<file path="src/rtl/pc_sequencer.sv">
// Next-PC select for the pipelined MIPS core, plus interrupt pending/EPC/CAUSE state.
// Optional misaligned-target trap is enabled by defining PC_ALIGN_CHECK_EN.
module pc_sequencer #(
   parameter logic [31:0] RESET_VEC = 32'h0000_0000,
   parameter logic [31:0] INT_VEC   = 32'h0000_4180,
   parameter int          NUM_IRQ   = 6
) (
   input  logic               clk,
   input  logic               rst,
   input  logic [31:0]        pc_cur,
   input  logic               stall,
   input  logic               branch_taken,
   input  logic [31:0]        branch_tgt,
   input  logic               jump,
   input  logic [31:0]        jump_tgt,
   input  logic               eret,
   input  logic [NUM_IRQ-1:0] irq,
   input  logic [NUM_IRQ-1:0] irq_mask,
   output logic [31:0]        pc_next,
   output logic               pc_wr,
   output logic               flush,
   output logic [31:0]        epc,
   output logic [NUM_IRQ-1:0] cause,
   output logic               in_isr
`ifdef PC_ALIGN_CHECK_EN
   ,
   output logic               addr_err
`endif
);

   typedef enum logic {RUN, HANDLER} state_t;

   state_t             state;
   logic [NUM_IRQ-1:0] pend;
   logic               do_eret;
   logic               do_int;
   logic               do_exc;
   logic [31:0]        tgt;

   // Entry is deferred under jump/branch so the delay slot is not lost.
   always_comb begin
      do_eret = (state == HANDLER) && eret && !stall;
      do_int  = (state == RUN) && (|pend) && !jump && !branch_taken && !stall;
      if (do_eret)
         tgt = epc;
      else if (jump)
         tgt = jump_tgt;
      else if (branch_taken)
         tgt = branch_tgt;
      else
         tgt = pc_cur + 32'd4;
`ifdef PC_ALIGN_CHECK_EN
      do_exc = !stall && !do_int && (do_eret || jump || branch_taken) && (tgt[1:0] != 2'b00);
`else
      do_exc = 1'b0;
`endif
      pc_next = (do_int || do_exc) ? INT_VEC : tgt;
      pc_wr   = !stall;
      flush   = do_eret || do_int || do_exc;
      if (rst) begin
         pc_next = RESET_VEC;
         pc_wr   = 1'b0;
         flush   = 1'b0;
      end
   end

   always_ff @(posedge clk or posedge rst) begin
      if (rst) begin
         state <= RUN;
         pend  <= '0;
         epc   <= '0;
         cause <= '0;
`ifdef PC_ALIGN_CHECK_EN
         addr_err <= 1'b0;
`endif
      end else begin
         // Lines arriving in the entry cycle survive the clear.
         pend <= (do_int ? '0 : pend) | (irq & irq_mask);
         if (do_exc) begin
            epc   <= pc_cur;
            state <= HANDLER;
`ifdef PC_ALIGN_CHECK_EN
            addr_err <= 1'b1;
`endif
         end else if (do_int) begin
            epc   <= pc_cur;
            cause <= pend;
            state <= HANDLER;
         end else if (do_eret) begin
            state <= RUN;
`ifdef PC_ALIGN_CHECK_EN
            addr_err <= 1'b0;
`endif
         end
      end
   end

   assign in_isr = (state == HANDLER);

endmodule

</file>
<file path="config.mk">
export PLATFORM = ihp-sg13g2
export DESIGN_NAME = pc_sequencer
export DESIGN_NICKNAME = d
export VERILOG_FILES = /design/src/rtl/pc_sequencer.sv
export SDC_FILE = /design/constraint.sdc
export NUM_CORES = 1
export LEC_CHECK = 0
export ABC_AREA = 1
export BUFFER_PORTS_ARGS = -buffer_cell sg13g2_buf_2
export CAP_MARGIN = 20
export CORE_ASPECT_RATIO = 0.8
export CORE_UTILIZATION = 53
export CTS_BUF_LIST = sg13g2_buf_2
export DETAILED_ROUTE_END_ITERATION = 16
export GPL_ROUTABILITY_DRIVEN = 0
export PLACE_DENSITY = 0.89
export SLEW_MARGIN = 5
export SYNTH_ARGS = -nofsm -noshare
export SYNTH_HDL_FRONTEND = slang
export SYNTH_SLANG_ARGS = --single-unit
</file>
<file path="constraint.sdc">
create_clock -name clk -period 5.7 [get_ports clk]
set_input_delay 0.57 -clock clk [delete_from_list [all_inputs] [get_ports clk]]
set_output_delay 0.57 -clock clk [all_outputs]
set_load 0.02 [all_outputs]
</file>
**Word level (Yosys, flattened, before mapping)**

Index checks and enable logic that the tools add are counted.

- Bits in read-only memories: 0
- Latch bits: 0
- Logic and storage cells: 30
- Bits of input ports: 114
- Memories: 0
- Flip-flop bits (word level): 45
- Bits in writable memories: 0
- Output and inout port bits: 73

- Bitwise operators: 3
- Multiply operators: 0
- Reductions and logical operators: 12
- Order comparisons: 0
- Multiplexer cells: 10
- Divide/modulo/power cells: 0
- Shifts and indexed selects: 0
- Equality and inequality tests: 0
- $add $sub $neg: 1

Operators with widths:

| cell | number |
|---|---|
| $mux W32 | 5 |
| $add A32 B3 Y32 const B | 1 |
| $and A6 B6 Y6 | 1 |
| $logic_and A1 B1 Y1 | 6 |
| $mux W6 | 1 |
| $or A6 B6 Y6 | 1 |
| $reduce_or A6 Y1 | 1 |
| $mux W1 | 4 |
| $logic_not A1 Y1 | 3 |
| $reduce_bool A2 Y1 | 1 |
| $logic_or A1 B1 Y1 | 1 |
| $not A1 Y1 | 1 |

**Longest topological paths before layout**

Gate-level depths: netlist of run 1.

- Depth after elaboration: 7
- Gate-level depth with buffers: 16
- Depth with buffers taken out: 16

**Least setup slack after synthesis of run 1**

Ideal clock, no wire load.

- Path type: input-to-output
- Start point: in pc_cur[4]
- End point: out pc_next[30]
- Arrival: 2.487 ns
- Path buffers: 0
- Setup slack: 2.643 ns
- Cell stages on the path: 16
- Data required time: 5.130 ns
- Cell sequence: inv_1 > nor3_2 > nand4_1 > nor3_2 > nand4_1 > nor3_2 > nand4_1 > nor3_2 > nand4_1 > nor3_2 > nand2_1 > nand2_1 > nand3_1 > nand2_1 > nand2_1 > a21oi_1

- Longest elaborated chain between the ends: 6

RTL lines:

| element | RTL line | RTL |
|---|---|---|
| start, declared | 10 | `input logic [31:0] pc_cur,` |
| $add A32 B3 Y32 | 51 | `tgt = pc_cur + 32'd4;` |
| $mux W32 | 48 | `else if (branch_taken)` |
| $mux W32 | 46 | `else if (jump)` |
| $mux W32 | 44 | `if (do_eret)` |
| $mux W32 | 57 | `pc_next = (do_int \|\| do_exc) ? INT_VEC : tgt;` |
| $mux W32 | 60 | `if (rst) begin` |
| end, declared | 19 | `output logic [31:0] pc_next,` |

Every way passes these cells.

**Worst setup path after layout of run 1**

- Start point: in pc_cur[3]
- End point: out pc_next[30]

Same word-level chain as after synthesis.

==> run_results.csv, run 1 <==
group,metric,value,unit
cells_and_area,final_layout_size_suffix_gt1_share,30.1,%
placement,placement.io_buffers,186,
status,status,"finished, final reports clean",
yosys,synth.area.mux_share,2.83,%
route,drtPass1Iterations,4,
yosys,synth_cells,466,
grt,grt_start_max_net_pins,9,
critical_path,worstPathCellList,"buf_2 -> nand2_2 -> nor3_2 -> nand4_1 -> nor3_2 -> nand4_1 -> nor3_2 -> nand4_1 -> nor3_2 -> nand4_1 -> nor3_2 -> nand2_1 -> nand2_1 -> nand3_1 -> nand2_1 -> nand2_1 -> a21oi_1 -> buf_2",
clock_network,cts_post_setup_buffers_inserted,0,
placement,place.detailed.hpwl,15300,µm
timing,hold_viol,0,
cells_and_area,n_antenna_cell,0,
placement,dp_worst_setup_slack,2.01,ns
yosys,area_fraction_in_and_or_nand_and_nor_cells_after_synthesis,24.5,%
floorplanning,core.rowCount,24,
yosys,post_synth.cell_area_avg,12.5,µm²
route,viasPerCell,5.90,
route,post_detailed_route_wirelength_per_cell,26.1,µm
hold_path,holdPathEnd,"cause[5]",
yosys,synth.yosys.seq_area_share,37.7,%
clock_network,cts_tree,"done",
floorplanning,die_area,19600,µm²
hold_path,timing.hold.worst.class,"flop to flop",
yosys,synth_xor_xnor_area_share,1.74,%
route,route.final.wire_length,17800,µm
floorplanning,initial_core_util,55.2,%
clock_network,cts-htree-levels,3,
grt,via_count_of_the_first_global_routing_pass,4018,
grt,first_pass_grt_wire_length,26400,µm
critical_path,crit_path_top_delay_cell,"nand4_1",
timing,clock-skew-final,0.0182,ns
timing,finalMaxSlewViolations,0,
timing,fin_setup_tns,0,ns
floorplanning,core_region_area,10600,µm²
power,power_density,158,nW/µm²
timing,fanout_violations,0,
critical_path,critical_r2r_capture,"epc[17]",
clock_network,clk_path_buf_depth,2,
timing,setup_repair_after_global_routing_missed_its_margin,"no",
critical_path,worstRegToRegCells,7,
critical_path,timing.critical_path.buf_inv,2,
critical_path,critical_path.max_fanout,5,
yosys,yosys.cell_types.count,25,
critical_path,cp_top_family,"simple AND/OR/NAND/NOR gates",
critical_path,critical_path.max_stage_delay,0.31,ns
critical_path,crit-reg2reg-launch,"in_isr",
route,postRouteAntennaNets,0,
route,top_layer_used,"Metal5",
floorplanning,tap_cells,0,
job,timing.max_cap.violations,0,
critical_path,critPathKind,"input pin to output port",
clock_network,clock_tree.root_cell,"buf_2",
power,p_leak,222,nW
timing,worstMarginPinSlew,0.618,ns
grt,grt_antenna_before_repair,0,
floorplanning,io_pins,187,
clock_network,clk_transition_reported_paths,0.07,ns
yosys,mappedNetlistArea,5840,µm²
hold_path,holdPathStages,2,
power,max-vdd-ir-drop,0.00379,V
critical_path,regToRegSetupSlack,3.67,ns
route,metal3RoutedLength,8140,µm
yosys,ys.flop_type,"dfrbpq_1",
clock_network,total_cts_buffers,9,
timing,max_freq,267,MHz
route,detail_route.drc_violations,0,
yosys,postSynthNetCount,580,
floorplanning,die_h,129,µm
critical_path,worstPathRequired,5.13,ns
route,detailedRoute.firstIterationViolations,320,
yosys,ys_ff_latch,45,
critical_path,critPathLaunchType,"input pin",
clock_network,cts-hold-fix-buffers,0,
clock_network,clk-insertion-delay-late,0.27,ns
hold_path,holdCritStartpoint,"cause[5]",
floorplanning,floorplan.die.width,152,µm
route,vias_post_dr,4019,
timing,slew_headroom,75.4,%
cells_and_area,finish.net_count,794,
yosys,synth-compound-area-share,24.3,%
clock_network,post_cts.resized_instances,0,
route,detail_route.wirelength.metal2,8670,µm
clock_network,tritoncts_sink_count,45,
grt,globalRouteOverflowTotal,0,
timing,setup-violations-final,0,
yosys,synth.yosys.warnings,1,
timing,worst_slack,1.95,ns
yosys,main_combinational_cell_family_by_area_after_synthesis,"simple AND/OR/NAND/NOR gates",
critical_path,critPathMostFrequentCell,"nor3_2",
cells_and_area,syn2layout_area_growth,32.6,%
critical_path,end_kind,"output port",
grt,gr-usage-all-layers,11.9,%
timing,final.period_utilization,65.8,%
critical_path,data_arrival_time_of_the_critical_path,3.18,ns
route,wl_metal4,955,µm
timing,final_period_minus_worst_setup_slack,3.75,ns
where the power goes:
group          internal (W)  switching, W
clock             0.0000329     0.0000686
sequential         0.000612     0.0000703
combinational      0.000178      0.000260
through the flow:
step | utilization (%) | total power, W | area (µm²) | hold WS [ns] | cells
2_1_floorplan | - | 0.000907 | 5840 | 0.291 | 466
3_3_place_gp | 72.2 | 0.00111 | 7640 | 0.281 | 669
3_5_place_dp | 72.2 | 0.00113 | 7640 | 0.282 | 669
4_1_cts | 73.2 | 0.00122 | 7740 | 0.302 | 681
5_1_grt | 73.2 | 0.00128 | 7740 | 0.327 | 681
6_report | 73.2 | 0.00122 | 7740 | 0.304 | 681
layout by cell type (no fill, tap or decap), types with 2 or more instances in the layout:
cell type / synthesis / layout
o21ai_1: 71 / 71
nor2_1: 30 / 30
dfrbpq_1: 45 / 45
nor4_1: 2 / 2
nand4_1: 8 / 8
a22oi_1: 3 / 3
nand2b_1: 12 / 12
buf_1: 29 / 47
nor3_2: 5 / 5
nand2_1: 77 / 77
mux2_1: 8 / 8
a21o_1: 6 / 6
inv_1: 54 / 57
a21oi_1: 62 / 62
nand3_1: 24 / 24
a221oi_1: 6 / 6
xnor2_1: 7 / 7
nand2_2: 2 / 2
buf_2: 0 / 195
nor3_1: 9 / 9
per-layer routing:
| layer | up-vias | GRT usage (%) |
|---|---|---|
| Metal4 | 2 | 0.612 |
| Metal3 | 157 | 19.2 |
| Metal1 | 2028 | - |
| Metal5 | - | 0 |
| Metal2 | 1832 | 29.5 |
worst register-to-register path, stage delays in order, from the launching register on:
cell and delay [ns]:
dfrbpq_1 0.21, nor4_1 0.51, nand2_1 0.37, buf_1 0.18, buf_1 0.17, buf_1 0.18, buf_1 0.16, o21ai_1 0.11
flip-flops by register name (all words and copies together) (netlist names):
name and cells:
pend 6, cause 6, epc 32, in_isr 1
how the worst max path moves through the flow:
| stage | from | endpoint | slack, ns | cells after the start |
|---|---|---|---|---|
| after global routing | pc_cur[3] | pc_next[30] | 1.69 | 18 |
| after floorplan | pc_cur[4] | pc_next[30] | 2.64 | 16 |
| after global placement | pc_cur[3] | pc_next[31] | 2.23 | 17 |
| final | pc_cur[3] | pc_next[30] | 1.95 | 18 |
| after detailed placement | pc_cur[3] | pc_next[30] | 2.01 | 18 |
| after CTS | pc_cur[3] | pc_next[30] | 2.01 | 18 |
area by class of cell:
| type | count | area (µm²) |
|---|---|---|
| Timing Repair Buffer | 233 | 2030 |
| Clock inverter | 3 | 16.3 |
| Clock buffer | 9 | 81.6 |
| Multi-Input combinational cell | 337 | 3120 |
| Inverter | 54 | 294 |
| Sequential cell | 45 | 2200 |
| Fill cell | 539 | 2840 |
synthesized netlist by cell type (2+ instances only):
| cell | number | area share [%] |
|---|---|---|
| nand2_1 | 77 | 9.6 |
| inv_1 | 54 | 5.0 |
| dfrbpq_1 | 45 | 38 |
| nor3_2 | 5 | 1.4 |
| nor4_1 | 2 | 0.37 |
| nand3_1 | 24 | 3.7 |
| a21oi_1 | 62 | 9.6 |
| buf_1 | 29 | 3.6 |
| mux2_1 | 8 | 2.5 |
| nand2_2 | 2 | 0.37 |
| a21o_1 | 6 | 1.3 |
| nor2_1 | 30 | 3.7 |
| a221oi_1 | 6 | 1.5 |
| o21ai_1 | 71 | 11 |
| a22oi_1 | 3 | 0.56 |
| xnor2_1 | 7 | 1.7 |
| nand2b_1 | 12 | 1.9 |
| nand4_1 | 8 | 1.5 |
| nor3_1 | 9 | 1.4 |
logic make-up (layout without fill, tap and decap cells):
| kind of cell | Yosys count | in the layout |
|---|---|---|
| buffers and inverters | 84 | 299 |
| XOR/XNOR | 7 | 7 |
| multiplexers | 9 | 9 |
| AO/OA/AOI/OAI | 149 | 149 |
| flip-flops | 45 | 45 |
| AND/OR/NAND/NOR | 172 | 172 |
No activity file was read; power rests on OpenSTA's default activity.
==> run 2: changes to the inputs <==
CORE_UTILIZATION = 44   (was 53)
PLACE_DENSITY = 0.78   (was 0.89)
clock period = 3.2 ns   (was 5.7 ns; I/O delays follow)
==> run_results.csv, run 2 (synthesis results as in run 1) <==
group,metric,value,unit
timing,clock-skew-final,0.00797,ns
floorplanning,core_region_area,12600,µm²
power,p_leak,338,nW
floorplanning,initial_core_util,46.4,%
clock_network,cts-htree-levels,3,
cells_and_area,registers.top_by_ff_count,"epc",
placement,placement.io_buffers,186,
route,detail_route.drc_violations,0,
floorplanning,core.rowCount,26,
critical_path,timing.critical_path.buf_inv,4,
critical_path,data_arrival_time_of_the_critical_path,2.64,ns
timing,final_period_minus_worst_setup_slack,2.96,ns
floorplanning,die_h,138,µm
grt,first_pass_grt_wire_length,27700,µm
cells_and_area,final_layout_size_suffix_gt1_share,29.9,%
timing,hold_viol,0,
timing,fanout_violations,0,
route,route.final.wire_length,18500,µm
grt,gr-usage-all-layers,10.7,%
timing,final.period_utilization,92.6,%
clock_network,clock_tree.root_cell,"buf_2",
route,drtPass1Iterations,5,
clock_network,clk_path_buf_depth,2,
floorplanning,die_area,22600,µm²
route,metal3RoutedLength,9140,µm
cells_and_area,stdcell_count,690,
cells_and_area,layout.cells.most_common,"buf_2",
clock_network,cts_tree,"done",
clock_network,clk_transition_reported_paths,0.07,ns
floorplanning,floorplan.die.width,164,µm
route,viasPerCell,5.93,
route,postRouteAntennaNets,0,
route,wl_metal4,634,µm
critical_path,crit_path_top_delay_cell,"nor3_2",
critical_path,critical_path.max_fanout,5,
critical_path,critPathMostFrequentCell,"nor3_2",
power,overall_power_of_the_completed_layout,0.00218,W
placement,dp_worst_setup_slack,-0.0148,ns
critical_path,cp_top_family,"simple AND/OR/NAND/NOR gates",
cells_and_area,largest_registers,"epc: 32 flops, cause: 6 flops, pend: 6 flops",
timing,finalMaxSlewViolations,0,
timing,worstMarginPinSlew,0.385,ns
grt,globalRouteOverflowTotal,0,
placement,place_inst,669,
route,detail_route.wirelength.metal2,8740,µm
hold_path,timing.hold.worst.class,"input pin to flop",
route,detailedRoute.firstIterationViolations,282,
clock_network,total_cts_buffers,9,
critical_path,critPathLaunchType,"input pin",
cells_and_area,syn2layout_area_growth,33.7,%
route,post_detailed_route_wirelength_per_cell,26.9,µm
timing,setup-violations-final,0,
grt,grt_start_max_net_pins,9,
critical_path,worstPathCellList,"buf_2 -> nand2_2 -> nor3_2 -> nand4_1 -> nor3_2 -> nand4_1 -> buf_2 -> nor3_2 -> nand4_1 -> nor3_2 -> nand4_1 -> nor3_2 -> buf_1 -> nand2_2 -> nand3_1 -> nand2_1 -> nand3_1 -> a21oi_1 -> buf_2",
cells_and_area,largest_register_ff_count,32,
timing,slew_headroom,84.7,%
cells_and_area,finish.net_count,803,
clock_network,cts-hold-fix-buffers,0,
floorplanning,io_pins,187,
clock_network,clk-insertion-delay-late,0.26,ns
grt,via_count_of_the_first_global_routing_pass,4161,
timing,worst_slack,0.238,ns
route,top_layer_used,"Metal5",
cells_and_area,most_frequent_cells_in_the_layout,"buf_2 (196), nand2_1 (77), o21ai_1 (71)",
power,power_density,279,nW/µm²
route,vias_post_dr,4093,
timing,max_freq,338,MHz
cells_and_area,n_antenna_cell,0,
job,timing.max_cap.violations,0,
critical_path,critical_path.max_stage_delay,0.21,ns
placement,place.detailed.hpwl,15600,µm
critical_path,end_kind,"output port",
status,status,"finished, final reports clean",
critical_path,worstPathRequired,2.88,ns
grt,grt_antenna_before_repair,0,
clock_network,tritoncts_sink_count,45,
power,max-vdd-ir-drop,0.00301,V
floorplanning,tap_cells,0,
cells_and_area,filler_cell_count,725,
critical_path,critPathKind,"input pin to output port",
timing,setup_repair_after_global_routing_missed_its_margin,"no",
clock_network,post_cts.resized_instances,0,
## run 2: cell types whose count changed in the layout (fill, tap and decap cells not counted), sizes merged
cell  delta
buf      +9
## run 2: what timing repair did
action                     in CTS  in global routing
setup endpoints to repair       2                  6
setup buffers                   1                  8
pin swaps                       2                  4
## run 2: metrics by stage
step / area [µm²] / setup TNS, ns / hold slack (ns) / utilization [%]
CTS: 7750 / 0 / 0.211 / 61.5
floorplan: 5840 / 0 / 0.291 / -
global route: 7810 / 0 / 0.190 / 62.0
finish: 7810 / 0 / 0.221 / 62.0
global placement: 7640 / 0 / 0.279 / 60.7
detailed placement: 7640 / -0.0296 / 0.283 / 60.7
## run 2: per-layer routing
layer / vias up / track usage (%)
Metal3: 126 / 18.9
Metal2: 1911 / 24.1
Metal1: 2052 / -
Metal4: 4 / 0.0592
Metal5: - / 0
## run 2: area by class of cell
cell class                      instances  area, µm²  area share, %
Sequential cell                        45       2200           28.2
Multi-Input combinational cell        337       3120           39.9
Clock inverter                          3       16.3          0.209
Timing Repair Buffer                  242       2100           26.8
Inverter                               54        294           3.76
Clock buffer                            9       81.6           1.05
## run 2: path summary, 6_finish.rpt
check / end / from / depth (start not counted) / slack [ns]
worst max-delay path: pc_next[27] / pc_cur[3] / 19 / 0.24
worst min-delay path: pend[3] / irq[3] / 3 / 0.22
worst max register to register: epc[11] / in_isr / 8 / 1.50
worst min register to register: cause[1] / cause[1] / 2 / 0.30
max in group asynchronous: epc[24] / rst / 5 / 2.15
min in group asynchronous: in_isr / rst / 3 / 0.50
## run 2: worst reg2reg max path: cells and delay by family (launching register included)
family	cells	stage delay, ns
multiplexers	1	0.18
buffers and inverters	5	0.92
AND/OR/NAND/NOR	2	0.25
flip-flops	1	0.23
## run 2: report_power, final
part           internal, W  total (W)  switching [W]
Combinational     0.000317   0.000787       0.000470
Sequential         0.00109    0.00121       0.000119
Clock            0.0000588   0.000187       0.000128
==> run 3: changes to the inputs <==
CORE_ASPECT_RATIO = 0.6   (was 0.8)
==> run_results.csv, run 3 (synthesis results as in run 1) <==
group,metric,value,unit
timing,final_period_minus_worst_setup_slack,2.97,ns
critical_path,crit_path_top_delay_cell,"nand4_1",
hold_path,holdCritStartpoint,"irq[2]",
route,viasPerCell,5.84,
floorplanning,die_area,22800,µm²
timing,setup_repair_after_global_routing_missed_its_margin,"no",
timing,finalMaxSlewViolations,0,
floorplanning,die_h,124,µm
clock_network,cts_post_setup_buffers_inserted,0,
cells_and_area,n_antenna_cell,0,
power,p_leak,360,nW
cells_and_area,multi_input_area,3120,µm²
grt,global_route.usage.metal3,20.6,%
power,combPwrFrac,35.9,%
grt,globalRouteOverflowTotal,0,
clock_network,clk-insertion-delay-late,0.27,ns
hold_path,timing.hold.worst.class,"input pin to flop",
route,drtPass1Iterations,5,
clock_network,clk_path_buf_depth,2,
critical_path,data_arrival_time_of_the_critical_path,2.65,ns
grt,grt_use_metal2,22.9,%
floorplanning,floorplan.die.width,184,µm
cells_and_area,ff_latch_area,2200,µm²
clock_network,cts-htree-levels,3,
clock_network,clk_transition_reported_paths,0.07,ns
grt,grt_start_max_net_pins,9,
clock_network,cts-hold-fix-buffers,0,
critical_path,critPathKind,"input pin to output port",
cells_and_area,layout.cells.most_common,"buf_2",
power,intPower,0.00146,W
power,power_density,283,nW/µm²
grt,gr-usage-all-layers,10.9,%
grt,via_count_of_the_first_global_routing_pass,4205,
route,vias_post_dr,4021,
clock_network,clock_tree.root_cell,"buf_2",
timing,clock-skew-final,0.0121,ns
critical_path,worstPathCellList,"buf_2 -> nand2_2 -> nor3_2 -> nand4_1 -> nor3_2 -> nand4_1 -> nor3_2 -> nand4_1 -> nor3_2 -> nand4_1 -> buf_2 -> nor3_2 -> nand3_1 -> nand2_1 -> nand3_1 -> nand2b_2 -> a21oi_2 -> buf_2",
power,sequentialPowerShare,55.5,%
grt,first_pass_grt_wire_length,28300,µm
power,clkPwrFrac,8.6,%
cells_and_area,filler_cell_count,741,
cells_and_area,final_layout_size_suffix_gt1_share,29.9,%
route,detailedRoute.firstIterationViolations,219,
hold_path,holdPathStages,3,
route,route.final.wire_length,19000,µm
cells_and_area,largest_register_ff_count,32,
cells_and_area,most_frequent_cells_in_the_layout,"buf_2 (196), nand2_1 (77), o21ai_1 (71)",
clock_network,cts_tree,"done",
power,max-vdd-ir-drop,0.00296,V
critical_path,critical_path.max_stage_delay,0.22,ns
timing,hold_viol,0,
cells_and_area,registers.top_by_ff_count,"epc",
route,detail_route.drc_violations,0,
power,netSwitchingPower,0.000738,W
critical_path,end_kind,"output port",
cells_and_area,syn2layout_area_growth,33.5,%
clock_network,post_cts.resized_instances,0,
critical_path,startpoint,"pc_cur[3]",
critical_path,critical_path.max_fanout,5,
clock_network,tritoncts_sink_count,45,
cells_and_area,finish.net_count,801,
critical_path,critPathLaunchType,"input pin",
placement,placement.io_buffers,186,
route,post_detailed_route_wirelength_per_cell,27.6,µm
timing,max_freq,336,MHz
critical_path,worstRegToRegCells,8,
job,timing.max_cap.violations,0,
floorplanning,io_pins,187,
timing,worstMarginPinSlew,0.480,ns
critical_path,crit-reg2reg-launch,"in_isr",
critical_path,regToRegSetupSlack,1.37,ns
placement,place.detailed.hpwl,16200,µm
critical_path,critPathMostFrequentCell,"nor3_2",
status,status,"finished, final reports clean",
clock_network,total_cts_buffers,9,
floorplanning,core_region_area,12900,µm²
cells_and_area,utilization,60.4,%
timing,final.period_utilization,92.9,%
timing,fanout_violations,0,
timing,setup-violations-final,0,
cells_and_area,largest_registers,"epc: 32 flops, cause: 6 flops, pend: 6 flops",
critical_path,worstPathRequired,2.88,ns
critical_path,critical_r2r_capture,"epc[18]",
floorplanning,initial_core_util,45.3,%
grt,global_route_metal4_utilization,0.118,%
grt,busiest_layer,"Metal2",
timing,slew_headroom,80.9,%
route,postRouteAntennaNets,0,
floorplanning,tap_cells,0,
floorplanning,core.rowCount,23,
grt,grt_antenna_before_repair,0,
hold_path,holdPathEnd,"pend[2]",
power,power.switching_fraction,33.5,%
timing,fin_setup_tns,0,ns
[run 3: critical path, delay by kind of cell]
| family | cells | cell delay (ns) |
|---|---|---|
| buffers and inverters | 3 | 0.30 |
| and+or+nand+nor | 14 | 1.99 |
| AOI/OAI and AO/OA | 1 | 0.05 |
[run 3: layer usage]
layer	vias to the layer above	wire, µm
Metal1	2042	-
Metal2	1855	8600
Metal3	122	9880
Metal4	2	510
Metal5	-	15
[run 3: final cells by class]
type | count | share of cell area (%)
clock buffers | 9 | 1.05
clock inverters | 3 | 0.209
inverters | 54 | 3.77
multi-input cells | 337 | 40.0
flip-flops and latches | 45 | 28.3
repair buffers | 240 | 26.7
[run 3: how the worst max path moves through the flow]
stage	endpoint	slack, ns	depth (start not counted)
after floorplan	pc_next[30]	0.64	16
after global placement	pc_next[28]	0.29	16
after detailed placement	pc_next[28]	0.18	16
after CTS	pc_next[28]	0.18	16
after global routing	pc_next[28]	0.004	17
final	pc_next[31]	0.23	18
[run 3: metrics by stage]
stage,hold WS (ns),total power (W),instances,instance area [µm²],setup slack (ns)
after floorplan,0.291,0.00162,466,5840,0.643
after global placement,0.276,0.00200,672,7670,0.291
after detailed placement,0.287,0.00202,672,7670,0.180
after CTS,0.195,0.00220,684,7760,0.178
after global routing,0.189,0.00231,688,7790,0.00389
final,0.208,0.00220,688,7790,0.228
[run 3: power groups by stage]
stage	Combinational (W)	Clock [W]	Sequential (W)
after floorplan	0.000289	0	0.00133
after global placement	0.000776	0	0.00122
after detailed placement	0.000788	0	0.00123
after CTS	0.000792	0.000193	0.00122
after global routing	0.000857	0.000213	0.00124
final	0.000792	0.000189	0.00122
